File: src/rtl/dac_tx_if.sv
// Transmit-side DAC interface: valid/ready sample stream -> 8-deep FIFO -> paced 12-bit DAC bus.
// Sample rate set by a clock divider; optional two's complement to offset-binary conversion.
module dac_tx_if #(
  parameter int DW      = 12,
  parameter int FIFO_AW = 3,
  parameter int DIV     = 4,
  parameter int TWOS_IN = 1
) (
  input  logic               clk,
  input  logic               rst,
  input  logic               en,
  input  logic [DW-1:0]      s_data,
  input  logic               s_valid,
  output logic               s_ready,
  input  logic               clr_underrun,
  output logic               underrun,
  output logic [FIFO_AW:0]   fifo_level,
  output logic [DW-1:0]      DAC_DATA,
  output logic               DAC_WRT,
  output logic               DAC_SLEEP
);

  localparam int                 DEPTH    = 1 << FIFO_AW;
  localparam logic [FIFO_AW:0]   LVL_FULL = (FIFO_AW + 1)'(DEPTH);
  localparam logic [FIFO_AW:0]   LVL_HALF = (FIFO_AW + 1)'(DEPTH / 2);
  localparam logic [7:0]         CNT_LAST = 8'(DIV - 1);
  localparam logic [7:0]         CNT_HALF = 8'(DIV / 2);
  localparam logic [DW-1:0]      MIDSCALE = {1'b1, {(DW - 1){1'b0}}};

  typedef enum logic [1:0] {
    IDLE,
    FILL,
    RUN
  } state_t;

  state_t               state, state_n;
  logic [FIFO_AW-1:0]   wr_ptr, wr_ptr_n;
  logic [FIFO_AW-1:0]   rd_ptr, rd_ptr_n;
  logic [FIFO_AW:0]     level, level_n;
  logic [7:0]           cnt, cnt_n;
  logic [DW-1:0]        dac_data_n;
  logic                 dac_wrt_n;
  logic                 dac_sleep_n;
  logic                 underrun_n;
  logic                 do_push;
  logic                 do_pop;
  logic                 strobe;
  logic [DW-1:0]        head;
  logic [DW-1:0]        mem [DEPTH];

  function automatic logic [DW-1:0] to_dac(input logic [DW-1:0] d);
    if (TWOS_IN != 0) return {~d[DW-1], d[DW-2:0]};
    else              return d;
  endfunction

  assign s_ready    = (state != IDLE) && (level != LVL_FULL);
  assign fifo_level = level;
  assign head       = mem[rd_ptr];

  // Sample strobe: the edge on which the divider wraps DIV-1 -> 0.
  assign strobe  = (state == RUN) && (cnt == CNT_LAST);
  assign do_push = en && s_valid && s_ready;
  assign do_pop  = en && strobe && (level != '0);

  // NOTE: every signal written here gets a default first, so no path can infer a latch.
  always_comb begin
    state_n    = state;
    wr_ptr_n   = wr_ptr;
    rd_ptr_n   = rd_ptr;
    level_n    = level;
    cnt_n      = cnt;
    dac_data_n = DAC_DATA;
    underrun_n = underrun;

    if (do_push) wr_ptr_n = wr_ptr + FIFO_AW'(1);
    if (do_pop)  rd_ptr_n = rd_ptr + FIFO_AW'(1);
    unique case ({do_push, do_pop})
      2'b10:   level_n = level + (FIFO_AW + 1)'(1);
      2'b01:   level_n = level - (FIFO_AW + 1)'(1);
      default: level_n = level;
    endcase

    unique case (state)
      IDLE: begin
        state_n    = FILL;
        cnt_n      = '0;
        dac_data_n = MIDSCALE;
      end
      FILL: begin
        cnt_n      = '0;
        dac_data_n = MIDSCALE;
        if (level_n >= LVL_HALF) state_n = RUN;
      end
      RUN: begin
        cnt_n = strobe ? 8'd0 : cnt + 8'd1;
        if (strobe) begin
          if (level != '0) dac_data_n = to_dac(head);
          else             dac_data_n = MIDSCALE;
        end
      end
      default: state_n = IDLE;
    endcase

    // A missed strobe wins over a clear arriving in the same cycle.
    if (en && strobe && (level == '0)) underrun_n = 1'b1;
    else if (clr_underrun)             underrun_n = 1'b0;

    if (!en) begin
      state_n    = IDLE;
      wr_ptr_n   = '0;
      rd_ptr_n   = '0;
      level_n    = '0;
      cnt_n      = '0;
      dac_data_n = MIDSCALE;
    end

    dac_wrt_n   = (state_n == RUN) && (cnt_n >= CNT_HALF);
    dac_sleep_n = (state_n == IDLE);
  end

  // NOTE: sequential state uses non-blocking assignments so all registers update together.
  always_ff @(posedge clk or posedge rst) begin
    if (rst) begin
      state     <= IDLE;
      wr_ptr    <= '0;
      rd_ptr    <= '0;
      level     <= '0;
      cnt       <= '0;
      DAC_DATA  <= MIDSCALE;
      DAC_WRT   <= 1'b0;
      DAC_SLEEP <= 1'b1;
      underrun  <= 1'b0;
    end else begin
      state     <= state_n;
      wr_ptr    <= wr_ptr_n;
      rd_ptr    <= rd_ptr_n;
      level     <= level_n;
      cnt       <= cnt_n;
      DAC_DATA  <= dac_data_n;
      DAC_WRT   <= dac_wrt_n;
      DAC_SLEEP <= dac_sleep_n;
      underrun  <= underrun_n;
    end
  end

  // NOTE: the storage array is deliberately not reset; level and pointers decide what is valid.
  always_ff @(posedge clk) begin
    if (do_push) mem[wr_ptr] <= s_data;
  end

endmodule

File: config.mk
export PLATFORM = asap7
export DESIGN_NAME = dac_tx_if
export DESIGN_NICKNAME = d
export VERILOG_FILES = /design/src/rtl/dac_tx_if.sv
export SDC_FILE = /design/constraint.sdc
export NUM_CORES = 1
export LEC_CHECK = 0
export ABC_AREA = 1
export BUFFER_PORTS_ARGS = -buffer_cell BUFx2_ASAP7_75t_R
export CORE_UTILIZATION = 40
export CORNER = BC
export CTS_BUF_LIST = BUFx4_ASAP7_75t_R BUFx8_ASAP7_75t_R BUFx16f_ASAP7_75t_R
export DETAILED_ROUTE_END_ITERATION = 6
export PLACE_DENSITY = 0.55
export SYNTH_ARGS = -nofsm -noshare
export SYNTH_HDL_FRONTEND = slang
export SYNTH_SLANG_ARGS = --single-unit
File: constraint.sdc
# times in ps, capacitances in fF
create_clock -name clk -period 600 [get_ports clk]
set_clock_uncertainty 10 [all_clocks]
set_input_delay 60 -clock clk [delete_from_list [all_inputs] [get_ports clk]]
set_output_delay 60 -clock clk [all_outputs]
set_load 2 [all_outputs]
* After elaboration in Yosys (flattened, before gate mapping) *
Memories as Yosys holds them, arrays and structs flattened.
Cells that the tools add are included.

word-level totals
  register bits = 35
  latch bits = 0
  memory bits (writable) = 96
  ROM bits = 0
  input bits = 17
  output and inout port bits = 20
  word-level logic and storage cells = 65
  memories = 1

cells by class
  $add $sub $neg = 5
  $mul = 0
  divide/modulo/power cells = 0
  order comparisons = 2
  equal/unequal tests = 11
  shifts and indexed selects = 0
  multiplexer cells = 20
  bitwise gates (word level) = 1
  reduce and logical (&&, ||, !) cells = 16

memory list
  name  depth  bits a word  rd ports  clocked after memory_dff  write ports  RTL line  text
  mem   8      12           1         0                         1            49        logic [DW-1:0] mem [DEPTH];

operator list
  operator                                                                             count
  12-bit 2-to-1 mux                                                                    3
  12-bit one-hot mux with 2 select lines                                               1
  8-bit 2-to-1 mux                                                                     2
  8-bit one-hot mux with 2 select lines                                                1
  3-bit 2-to-1 mux                                                                     4
  8-bit by 1-bit adder with 8-bit output, second input constant                        1
  8-bit by 2-bit equality test with 1-bit output, second input constant                1
  8-bit by 2-bit greater-or-equal comparator with 1-bit output, second input constant  1
  1-bit logical AND                                                                    8
  4-bit one-hot mux with 2 select lines                                                1
  3-bit by 1-bit adder with 3-bit output, second input constant                        2
  2-bit equality test, second input constant                                           3
  2-bit one-hot mux with 3 select lines                                                1
  4-bit by 1-bit adder with 4-bit output, second input constant                        1
  2-bit by 1-bit equality test with 1-bit output, second input constant                2
  4-bit by 3-bit greater-or-equal comparator with 1-bit output, second input constant  1
  2-bit logical NOT                                                                    2
  4-bit logical NOT                                                                    1
  1-bit 2-to-1 mux                                                                     4
  2-bit 2-to-1 mux                                                                     2
  4-bit 2-to-1 mux                                                                     1
  2-bit by 1-bit inequality test with 1-bit output, second input constant              2
  4-bit inequality test, second input constant                                         1
  2-bit nonzero test                                                                   2
  other kinds (7)                                                                      7

* Longest topological paths before layout *
Gate-level depths: netlist (run 1).

  depth in word-level cells = 12
  gate-level depth with buffers = 13
  depth with buffers taken out = 13

* Worst setup path after synthesis (run 1) *
Ideal clock, no wire load.

  path type = flip-flop to flip-flop
  from = register state[1]
  to = register state[0]
  library setup time = 14.6 ps
  arrival time = 264.6 ps
  data required time = 575.4 ps
  slack = 310.8 ps
  cell stages (with the launch flop) = 14
  buffers on the path = 0
  period minus slack after synthesis = 289.2 ps
  path through = DFFASRHQNx1 INVx2 NAND2x2 AOI21x1 INVx1 NOR2x1 NAND2x1 FAx1 INVx1 AOI21x1 NOR3x1 OAI21x1 OAI21x1 AND2x4

on the way
  word-level cells in the longest chain between the ends = 10
  elaborated cells between the ends (all ways) = 16
  those cells by class = order compare (1); eq/ne (4); mux (4); reduce/logical (7)

RTL lines
  element                                                                                       RTL line  text
  start, declared                                                                               36        state_t state, state_n;
  start signal, assigned                                                                        134       state <= state_n;
  2-bit equality test                                                                           61, 83
  1-bit logical AND                                                                             61        assign strobe = (state == RUN) && (cnt == CNT_LAST);
  1-bit logical AND (2 in a row)                                                                63        assign do_pop = en && strobe && (level != '0);
  2-bit by 1-bit equality test with 1-bit output / 2-bit equality test (equally long branches)  77        unique case ({do_push, do_pop})
  4-bit one-hot mux with 2 select lines                                                         77
  4-bit by 3-bit greater-or-equal comparator with 1-bit output                                  92        if (level_n >= LVL_HALF) state_n = RUN;
  2-bit 2-to-1 mux                                                                              92
  2-bit one-hot mux with 3 select lines *                                                       83        unique case (state)
  2-bit 2-to-1 mux *                                                                            108       if (!en) begin
  via state_n[0]                                                                                36

The timed path passes the listed nets; every way through them passes the cells marked *.
A chain may end at the register's enable or synchronous reset.

* Worst setup path in the final report (run 1) *
Same ends and word-level chain as after synthesis.

==> impl_metrics.json, run 1 <==
{
  "vdd_drop_max_mv": 3.31,
  "drt_iter0_drc": 87,
  "crit_slowest_cell": "DFFASRHQNx1",
  "r2r_cells": 13,
  "finalWeightedCongestion": 0.547,
  "start_util": 0.408,
  "worst_path_largest_cell_delay_ps": 61,
  "io_buffer_count": 36,
  "cts_tree": "built",
  "status": "finished clean",
  "r2r-start": "state[1]$_DFF_PP0_",
  "io_pins": 37,
  "dpl-instance-area_um2": 95.7,
  "yosys-top-cells-area": "DFFHQNx1 31%, DFFASRHQNx1 15%, AO21x1 12%",
  "nets": 820,
  "synth-seq-area-share": 0.454,
  "dp_hpwl_um": 1230,
  "routed_via_density": 6.62,
  "slew_viol_final": 0,
  "die_x_um": 17.1,
  "grt_max_degree": 50,
  "wl_per_cell_um": 1.97,
  "area_delta_synth_final_pct": 15.4,
  "wl_um": 1820,
  "ys_ff_latch": 131,
  "drtPass1Iterations": 4,
  "crit_path_end_kind": "register",
  "antenna_cells": 0,
  "worstSetupStartpointType": "register",
  "ant_nets": 0,
  "yosysTopAreaCellShare": 0.308,
  "worstSetupPathType": "register to register",
  "crit_chain": "INVx2 > NAND2x2 > AOI21x1 > INVx1 > NOR2x1 > NAND2x1 > FAx1 > INVx1 > AOI21x1 > NOR3x1 > OAI21x1 > OAI21x1 > AND2x4",
  "max-slew-margin-rel": 0.427,
  "worst-endpoint-arrival_ps": 396,
  "yosys.area.top_type": "DFFHQNx1",
  "drive_gt1_frac": 0.204,
  "coreArea_um2": 223,
  "final_cell_area_um2": 105,
  "p_leak_nw": 61.2,
  "fin_tns_setup_ps": 0,
  "hold_path.class": "input port to async pin",
  "power_density_nw_per_um2": 8670,
  "drv_cap": 0,
  "num_vias": 6123,
  "drc": 0,
  "grt_overflow_total": 0,
  "track_usage": 0.0792,
  "worstPathRequired_ps": 655,
  "grt_pass1_vias": 5486,
  "clockBufferDepth": 2,
  "fillers": 1189,
  "avgSynthCellArea_um2": 0.127,
  "hold_violations": 0,
  "fin_crit_ps": 340,
  "synth_cell_type_count": 31,
  "synthArstFlopShare": 0.267,
  "dieHeight_um": 17.1,
  "numCtsBuffers": 17,
  "rsz0062_at_grt": "no",
  "rows": 55,
  "clock_latency_ps": 79,
  "timing.fmax_ghz": 2.94,
  "cp_max_fo": 16,
  "dieArea_um2": 292,
  "setup_viol": 0,
  "clock-sinks": 131,
  "grt_pass1_wl_um": 2830,
  "tightest_slew_ps": 183,
  "yosys_warnings": 1,
  "ys.flop_type": "DFFHQNx1",
  "cts_resized": 0,
  "timing.final.crit_share": 0.567,
  "syn_area_um2": 90.9,
  "ctsHtreeMaxLevel": 4,
  "clk_pin_slew_ps": 11,
  "cp-startpoint": "state[1]$_DFF_PP0_",
  "syn_inst": 717,
  "root_buffer": "BUFx4"
}
## critical path, delay by kind of cell, from the launching register on
kind / cells / cell delay (ps)
adder cells (fa/ha/maj): 1 / 29
buffers and inverters: 3 / 49
flip-flops: 1 / 61
AND/OR/NAND/NOR: 5 / 120
AO/OA/AOI/OAI: 4 / 53
## cells in the mapped netlist (all sizes together) (2+ instances only)
cell type,n
OA211,2
AND2,14
DFFASRHQN,35
OR4,3
AO221,22
INV,127
AO21,120
DFFHQN,96
BUF,35
NAND2,59
NOR3,3
AND3,8
OAI21,9
OA21,41
NOR2,113
AOI21,8
OR3,2
AO32,11
NAND3,5
## state kept, by name, indices dropped and copies added, names as in the netlist
signal and cells:
cnt 8, DAC_SLEEP 1, state 2, wr_ptr 3, mem 96, underrun 1, DAC_DATA 12, fifo_level 4
rd_ptr 3, DAC_WRT 1
## power breakdown
group	internal (mW)	switching (mW)	total, mW
clock network	0.325	0.157	0.483
logic	0.0439	0.0391	0.0831
registers	0.330	0.0138	0.344
## worst paths after layout
check,slack (ps),end
max,260,state[0]$_DFF_PP0_
min reg2reg,29,underrun$_DFFE_PP0P_
min,9,DAC_DATA[5]$_DFFE_PP0P_
min in group clk,11,mem[2][11]$_DFFE_PP_
max in group asynchronous,512,DAC_DATA[11]$_DFFE_PP1P_
max reg2reg,260,state[0]$_DFF_PP0_
## per-layer routing
metal  up-vias  global-route usage  routed length, um
M7           -                   0                  0
M2        3406               0.202                840
M5           2              0.0202                 30
M3         238               0.145                815
M4          38              0.0228                137
M1        2439                   -                  -
M6           0                   0                  0
## logic make-up after synthesis
kind of cell,count (synthesis),synth area share
DFF,131,0.454
AOI/OAI and AO/OA,214,0.237
buffers and inverters,162,0.0919
other,1,0.000481
and+or+nand+nor,207,0.213
xor gates and xnor gates,1,0.00176
adders and majority gates,1,0.00225
## through the flow
stage / total power [mW] / setup WS [ps] / util / hold slack, ps / cells
floorplan: 0.419 / 311 / - / 26.9 / 751
CTS: 0.916 / 260 / 0.470 / 0.938 / 922
global route: 0.932 / 247 / 0.471 / 8.91 / 925
global placement: 0.430 / 249 / 0.429 / 27.8 / 864
finish: 0.909 / 260 / 0.471 / 8.95 / 925
detailed placement: 0.431 / 242 / 0.429 / 28.7 / 864
## layout make-up
class                      count  area, um^2  area share
multi-input combinational    423        41.2       0.393
clock inverter                 8       0.539     0.00514
clock buffer                  24        6.60      0.0629
tap                          110        3.21      0.0306
timing repair buffer          67        4.91      0.0468
tie                           35        1.53      0.0146
sequential                   131        41.3       0.393
inverter                     127        5.63      0.0536
## cell usage in the layout (no fill, tap or decap)
cell,netlist,layout
AND2x2,11,11
AND2x4,3,3
AND3x1,6,6
AND3x4,2,2
AO21x1,120,120
AO221x1,22,22
AO32x1,11,11
AOI211x1,1,1
AOI21x1,8,8
BUFx16f,0,18
BUFx2,27,65
BUFx3,7,2
BUFx4,0,3
BUFx8,0,3
DFFASRHQNx1,35,35
DFFHQNx1,96,96
FAx1,1,1
INVx1,123,123
INVx2,3,6
INVx3,1,6
NAND2x1,57,57
NAND2x2,2,2
NAND3x1,5,5
NOR2x1,112,112
NOR2x2,1,1
NOR3x1,3,3
OA211x2,2,2
OA21x2,41,41
OAI21x1,9,9
OR3x1,2,2
OR4x1,3,3
TIEHIx1,1,35
XOR2x2,1,1
## what timing repair did
item	CTS	global route
setup buffers	0	0
endpoints found under the hold margin	38	3
hold buffers	26	3
Note: power is estimated with default switching activity, not from simulation.
==> inputs of run 2 (changes only) <==
Settings changed: PLACE_DENSITY 0.55 to 0.57.
Clock period 600 ps to 280 ps, I/O delays scaled along.
==> run 2 against run 1 <==
  * Critical path depth is 1 lower
  * Non-clock buffer count rose by 72
  * Global-route usage up 0.13 points
  * Clock power is 110% higher
  * Wire length increased by 2.5%
  * Clock-buffer cell count down 2
  * Worst setup slack worse by 250 ps
  * Sequential power rose by 110%
  * Hold slack got worse by 5.9 ps
  * Cell count up 7.8%
  * Largest power group unchanged
==> impl_metrics.json, run 2 (same netlist as run 1, synthesis figures left out) <==
{
  "grt_pass1_vias": 5962,
  "clockBufferDepth": 2,
  "fin_crit_ps": 268,
  "dpl-instance-area_um2": 97.9,
  "drtPass1Iterations": 4,
  "wl_per_cell_um": 1.87,
  "cp_max_fo": 5,
  "routed_via_density": 6.47,
  "rsz0062_at_grt": "no",
  "fin_tns_setup_ps": 0,
  "p_leak_nw": 67.5,
  "dp_hpwl_um": 1260,
  "wl_m4_um": 142,
  "mostFrequentLayoutCell": "INVx1",
  "max-slew-margin-rel": 0.687,
  "power_density_nw_per_um2": 17700,
  "worstPathRequired_ps": 333,
  "clock-sinks": 131,
  "coreArea_um2": 223,
  "grt_pass1_wl_um": 2950,
  "dp.cells": 887,
  "worst_path_largest_cell_delay_ps": 53,
  "dieHeight_um": 17.1,
  "crit_chain": "AND2x4 > AOI21x1 > AND2x4 > INVx4 > NAND2x2 > FAx1 > INVx1 > AOI21x1 > NOR3x1 > OAI21x1 > OAI21x1 > AND2x4",
  "worstSetupStartpointType": "register",
  "worst-endpoint-arrival_ps": 321,
  "crit_path_end_kind": "register",
  "timing.fmax_ghz": 3.73,
  "drt_iter0_drc": 149,
  "slew_viol_final": 0,
  "m3_length_um": 858,
  "die_x_um": 17.1,
  "tightest_slew_ps": 100,
  "grt_overflow_total": 0,
  "hold_violations": 0,
  "ctsHtreeMaxLevel": 4,
  "ant_nets": 0,
  "finalWeightedCongestion": 0.533,
  "antenna_cells": 0,
  "dieArea_um2": 292,
  "drc": 0,
  "clk_pin_slew_ps": 11,
  "start_util": 0.408,
  "worstSetupPathType": "register to register",
  "wl_m2_um": 837,
  "nets": 892,
  "timing.final.crit_share": 0.957,
  "largest_register_ffs": 96,
  "io_pins": 37,
  "wl_um": 1870,
  "setup_viol": 0,
  "hold_path.class": "input port to register",
  "top_register": "mem",
  "layout_setup_ws_ps": 11.9,
  "cts_tree": "built",
  "numCtsBuffers": 17,
  "crit_slowest_cell": "DFFASRHQNx1",
  "top_regs": "mem: 96 flops, DAC_DATA: 12 flops, cnt: 8 flops",
  "drv_cap": 0,
  "mostFrequentLayoutCells": "122 x INVx1, 120 x AO21x1, 112 x BUFx2",
  "crit_top_cell": "AND2x4",
  "track_usage": 0.0805,
  "clock_latency_ps": 80,
  "drive_gt1_frac": 0.272,
  "grt_max_degree": 45,
  "instances_no_fill": 997,
  "io_buffer_count": 36,
  "pre_cts_ws_ps": 11.9,
  "vdd_drop_max_mv": 6.47,
  "rows": 55,
  "area_delta_synth_final_pct": 21.8,
  "root_buffer": "BUFx4",
  "num_vias": 6449,
  "status": "finished clean",
  "final_cell_area_um2": 111
}
[run 2: path summary, 6_finish.rpt]
check / start / end / slack (ps) / cells after the start
worst max-delay path: state[1]$_DFF_PP0_ / state[0]$_DFF_PP0_ / 12 / 12
worst min-delay path: clr_underrun / underrun$_DFFE_PP0P_ / 3 / 7
worst max register to register: state[1]$_DFF_PP0_ / state[0]$_DFF_PP0_ / 12 / 12
worst min register to register: DAC_DATA[11]$_DFFE_PP1P_ / DAC_DATA[11]$_DFFE_PP1P_ / 31 / 1
max in group asynchronous: rst / DAC_SLEEP$_DFF_PP1_ / 214 / 7
min in group asynchronous: rst / DAC_DATA[1]$_DFFE_PP0P_ / 7 / 7
[run 2: per-layer routing]
metal,track usage,up-vias,share of wire
M7,0,-,0
M2,0.205,3550,0.45
M1,-,2583,-
M3,0.151,280,0.46
M5,0.0167,0,0.017
M6,0,0,0
M4,0.0229,36,0.076
[run 2: timing repair]
item | 4_1_cts | 5_1_grt
endpoints found under the setup margin | 0 | 1
resized for setup | 0 | 0
hold endpoints to repair | 146 | 0
setup buffers | 0 | 2
hold buffers | 76 | 0
[run 2: power breakdown]
group | total (mW) | switching [mW] | internal, mW
combinational | 0.200 | 0.0905 | 0.109
sequential | 0.735 | 0.0277 | 0.707
clock | 1.02 | 0.354 | 0.668
[run 2: final cells by class]
type                            instances  area (um^2)
Sequential cell                       131         41.3
Fill cell                            1186          112
Inverter                              127         5.66
Tie cell                               35         1.53
Clock inverter                         10        0.860
Clock buffer                           22         6.18
Tap cell                              110         3.21
Multi-Input combinational cell        423         41.4
Timing Repair Buffer                  139         10.6
[run 2: critical path: cells and delay by family (launching register included)]
family | cells | cell delay (ps)
and+or+nand+nor | 5 | 87
DFF | 1 | 53
AOI/OAI and AO/OA | 4 | 52
buffers and inverters | 2 | 27
adders and majority gates | 1 | 18
[run 2: through the flow]
stage	hold WS (ps)	utilization	power (mW)
after CTS	1.36	0.496	1.96
after detailed placement	26.1	0.439	0.926
after floorplan	13.6	-	0.898
after global placement	25.9	0.439	0.925
final	3.07	0.497	1.96
after global routing	1.82	0.497	2.00
==> inputs of run 3 (changes only) <==
Settings changed: CTS_BUF_LIST BUFx4_ASAP7_75t_R BUFx8_ASAP7_75t_R BUFx16f_ASAP7_75t_R to BUFx16f_ASAP7_75t_R.
==> run 3 against run 2 <==
  * Sequential power about the same
  * Clock-buffer cell count down 4
  * Critical path depth unchanged
  * Critical endpoint unchanged
  * Clock power down 6%
  * Hold slack worse by 0.29 ps
  * First-iteration DRC count up 27%
==> impl_metrics.json, run 3 (same netlist as run 1, synthesis figures left out) <==
{
  "routed_via_density": 6.58,
  "cp-startpoint": "state[1]$_DFF_PP0_",
  "slew_viol_final": 0,
  "start_util": 0.408,
  "tightest_slew_ps": 101,
  "timing.final.crit_share": 0.948,
  "rows": 55,
  "mostFrequentLayoutCells": "126 x INVx1, 120 x AO21x1, 111 x NOR2x1",
  "crit_family": "simple AND/OR/NAND/NOR gates",
  "dp_hpwl_um": 1260,
  "drive_gt1_frac": 0.225,
  "crit_path_end_kind": "register",
  "io_pins": 37,
  "cp_max_fo": 5,
  "mostFrequentLayoutCell": "INVx1",
  "num_vias": 6249,
  "final_cell_area_um2": 107,
  "grt_pass1_vias": 5729,
  "setup_viol": 0,
  "numCtsBuffers": 17,
  "clock_latency_ps": 51,
  "hold_path.class": "input port to async pin",
  "finalPower_mw": 1.88,
  "clock-sinks": 131,
  "worst-endpoint-arrival_ps": 286,
  "fin_tns_setup_ps": 0,
  "top_register": "mem",
  "path_buf_inv": 2,
  "drv_cap": 0,
  "max-slew-margin-rel": 0.686,
  "fillers": 1177,
  "fin_crit_ps": 266,
  "worstSetupPathType": "register to register",
  "drc": 0,
  "root_buffer": "BUFx16f",
  "grt_pass1_wl_um": 2890,
  "dieArea_um2": 292,
  "ant_nets": 0,
  "io_buffer_count": 36,
  "timing.fmax_ghz": 3.77,
  "p_leak_nw": 64.6,
  "grt_overflow_total": 0,
  "grt_max_degree": 45,
  "drtPass1Iterations": 4,
  "cts_resized": 0,
  "worstPathRequired_ps": 300,
  "worstSetupStartpointType": "register",
  "die_x_um": 17.1,
  "largest_register_ffs": 96,
  "rsz0062_at_grt": "no",
  "dieHeight_um": 17.1,
  "finalWeightedCongestion": 0.533,
  "area_delta_synth_final_pct": 17.7,
  "dpl-instance-area_um2": 97.9,
  "hold_violations": 0,
  "worst_path_largest_cell_delay_ps": 52,
  "coreArea_um2": 223,
  "m3_length_um": 820,
  "wl_um": 1830,
  "dp.cells": 887,
  "nets": 844,
  "utilization": 0.480,
  "status": "finished clean",
  "track_usage": 0.0788,
  "clk_pin_slew_ps": 10,
  "r2r-start": "state[1]$_DFF_PP0_",
  "power_density_nw_per_um2": 17600,
  "vdd_drop_max_mv": 7.02,
  "wl_m2_um": 848,
  "top_regs": "mem: 96 flops, DAC_DATA: 12 flops, cnt: 8 flops",
  "crit_top_cell": "AND2x4",
  "antenna_cells": 0,
  "ctsHtreeMaxLevel": 4,
  "drt_iter0_drc": 189,
  "crit_chain": "AND2x4 > AOI21x1 > AND2x4 > INVx4 > NAND2x2 > FAx1 > INVx1 > AOI21x1 > NOR3x1 > OAI21x1 > OAI21x1 > AND2x4",
  "wl_per_cell_um": 1.93,
  "crit_slowest_cell": "DFFASRHQNx1",
  "wl_m4_um": 136,
  "instances_no_fill": 949,
  "cts_tree": "built",
  "clockBufferDepth": 2
}
==> run 3: stage by stage <==
stage	setup slack, ps	hold WS, ps
3_3_place_gp	19.9	25.9
5_1_grt	2.48	3.86
2_1_floorplan	-2.33	13.6
4_1_cts	8.73	5.73
6_report	14.5	2.78
3_5_place_dp	11.9	26.1
==> run 3: worst paths after layout <==
path	depth (start not counted)	to	slack [ps]
hold reg to reg	1	DAC_DATA[11]$_DFFE_PP1P_	31
setup reg to reg	12	state[0]$_DFF_PP0_	15
hold / removal	4	DAC_DATA[8]$_DFFE_PP0P_	3
min in group clk	4	mem[1][0]$_DFFE_PP_	9
setup / recovery	12	state[0]$_DFF_PP0_	15
max in group asynchronous	5	DAC_SLEEP$_DFF_PP1_	183
==> run 3: repair_timing <==
action,CTS,global route
setup buffers,0,2
hold endpoints to repair,39,0
hold buffers,28,0
endpoints found under the setup margin,0,1
==> run 3: final cells by class <==
type                            count  area (um^2)  share of cell area
Clock buffer                       18         5.77              0.0540
Inverter                          127         5.66              0.0529
Sequential cell                   131         41.3               0.386
Tap cell                          110         3.21              0.0300
Clock inverter                     14         1.04             0.00968
Multi-Input combinational cell    423         41.4               0.387
Timing Repair Buffer               91         7.14              0.0668
Tie cell                           35         1.53              0.0143
==> run 3: report_power, final <==
group          total (mW)  internal, mW  switching, mW
combinational       0.182        0.0960         0.0861
clock               0.963         0.611          0.351
sequential          0.737         0.709         0.0276
total                1.88          1.42          0.465
==> run 3: worst reg2reg max path, stage delays in order (launching register included) <==
cell and delay (ps):
DFFASRHQNx1 52, AND2x4 23, AOI21x1 12, AND2x4 22
INVx4 10, NAND2x2 11, FAx1 19, INVx1 18
AOI21x1 12, NOR3x1 16, OAI21x1 11, OAI21x1 18
AND2x4 16
==> run 3: metal layers <==
layer,vias to the layer above,global-route usage,share of wire
M7,-,0,0
M6,0,0,0
M5,0,0.0163,0.015
M4,30,0.0233,0.074
M3,252,0.144,0.45
M2,3480,0.204,0.46
M1,2487,-,-
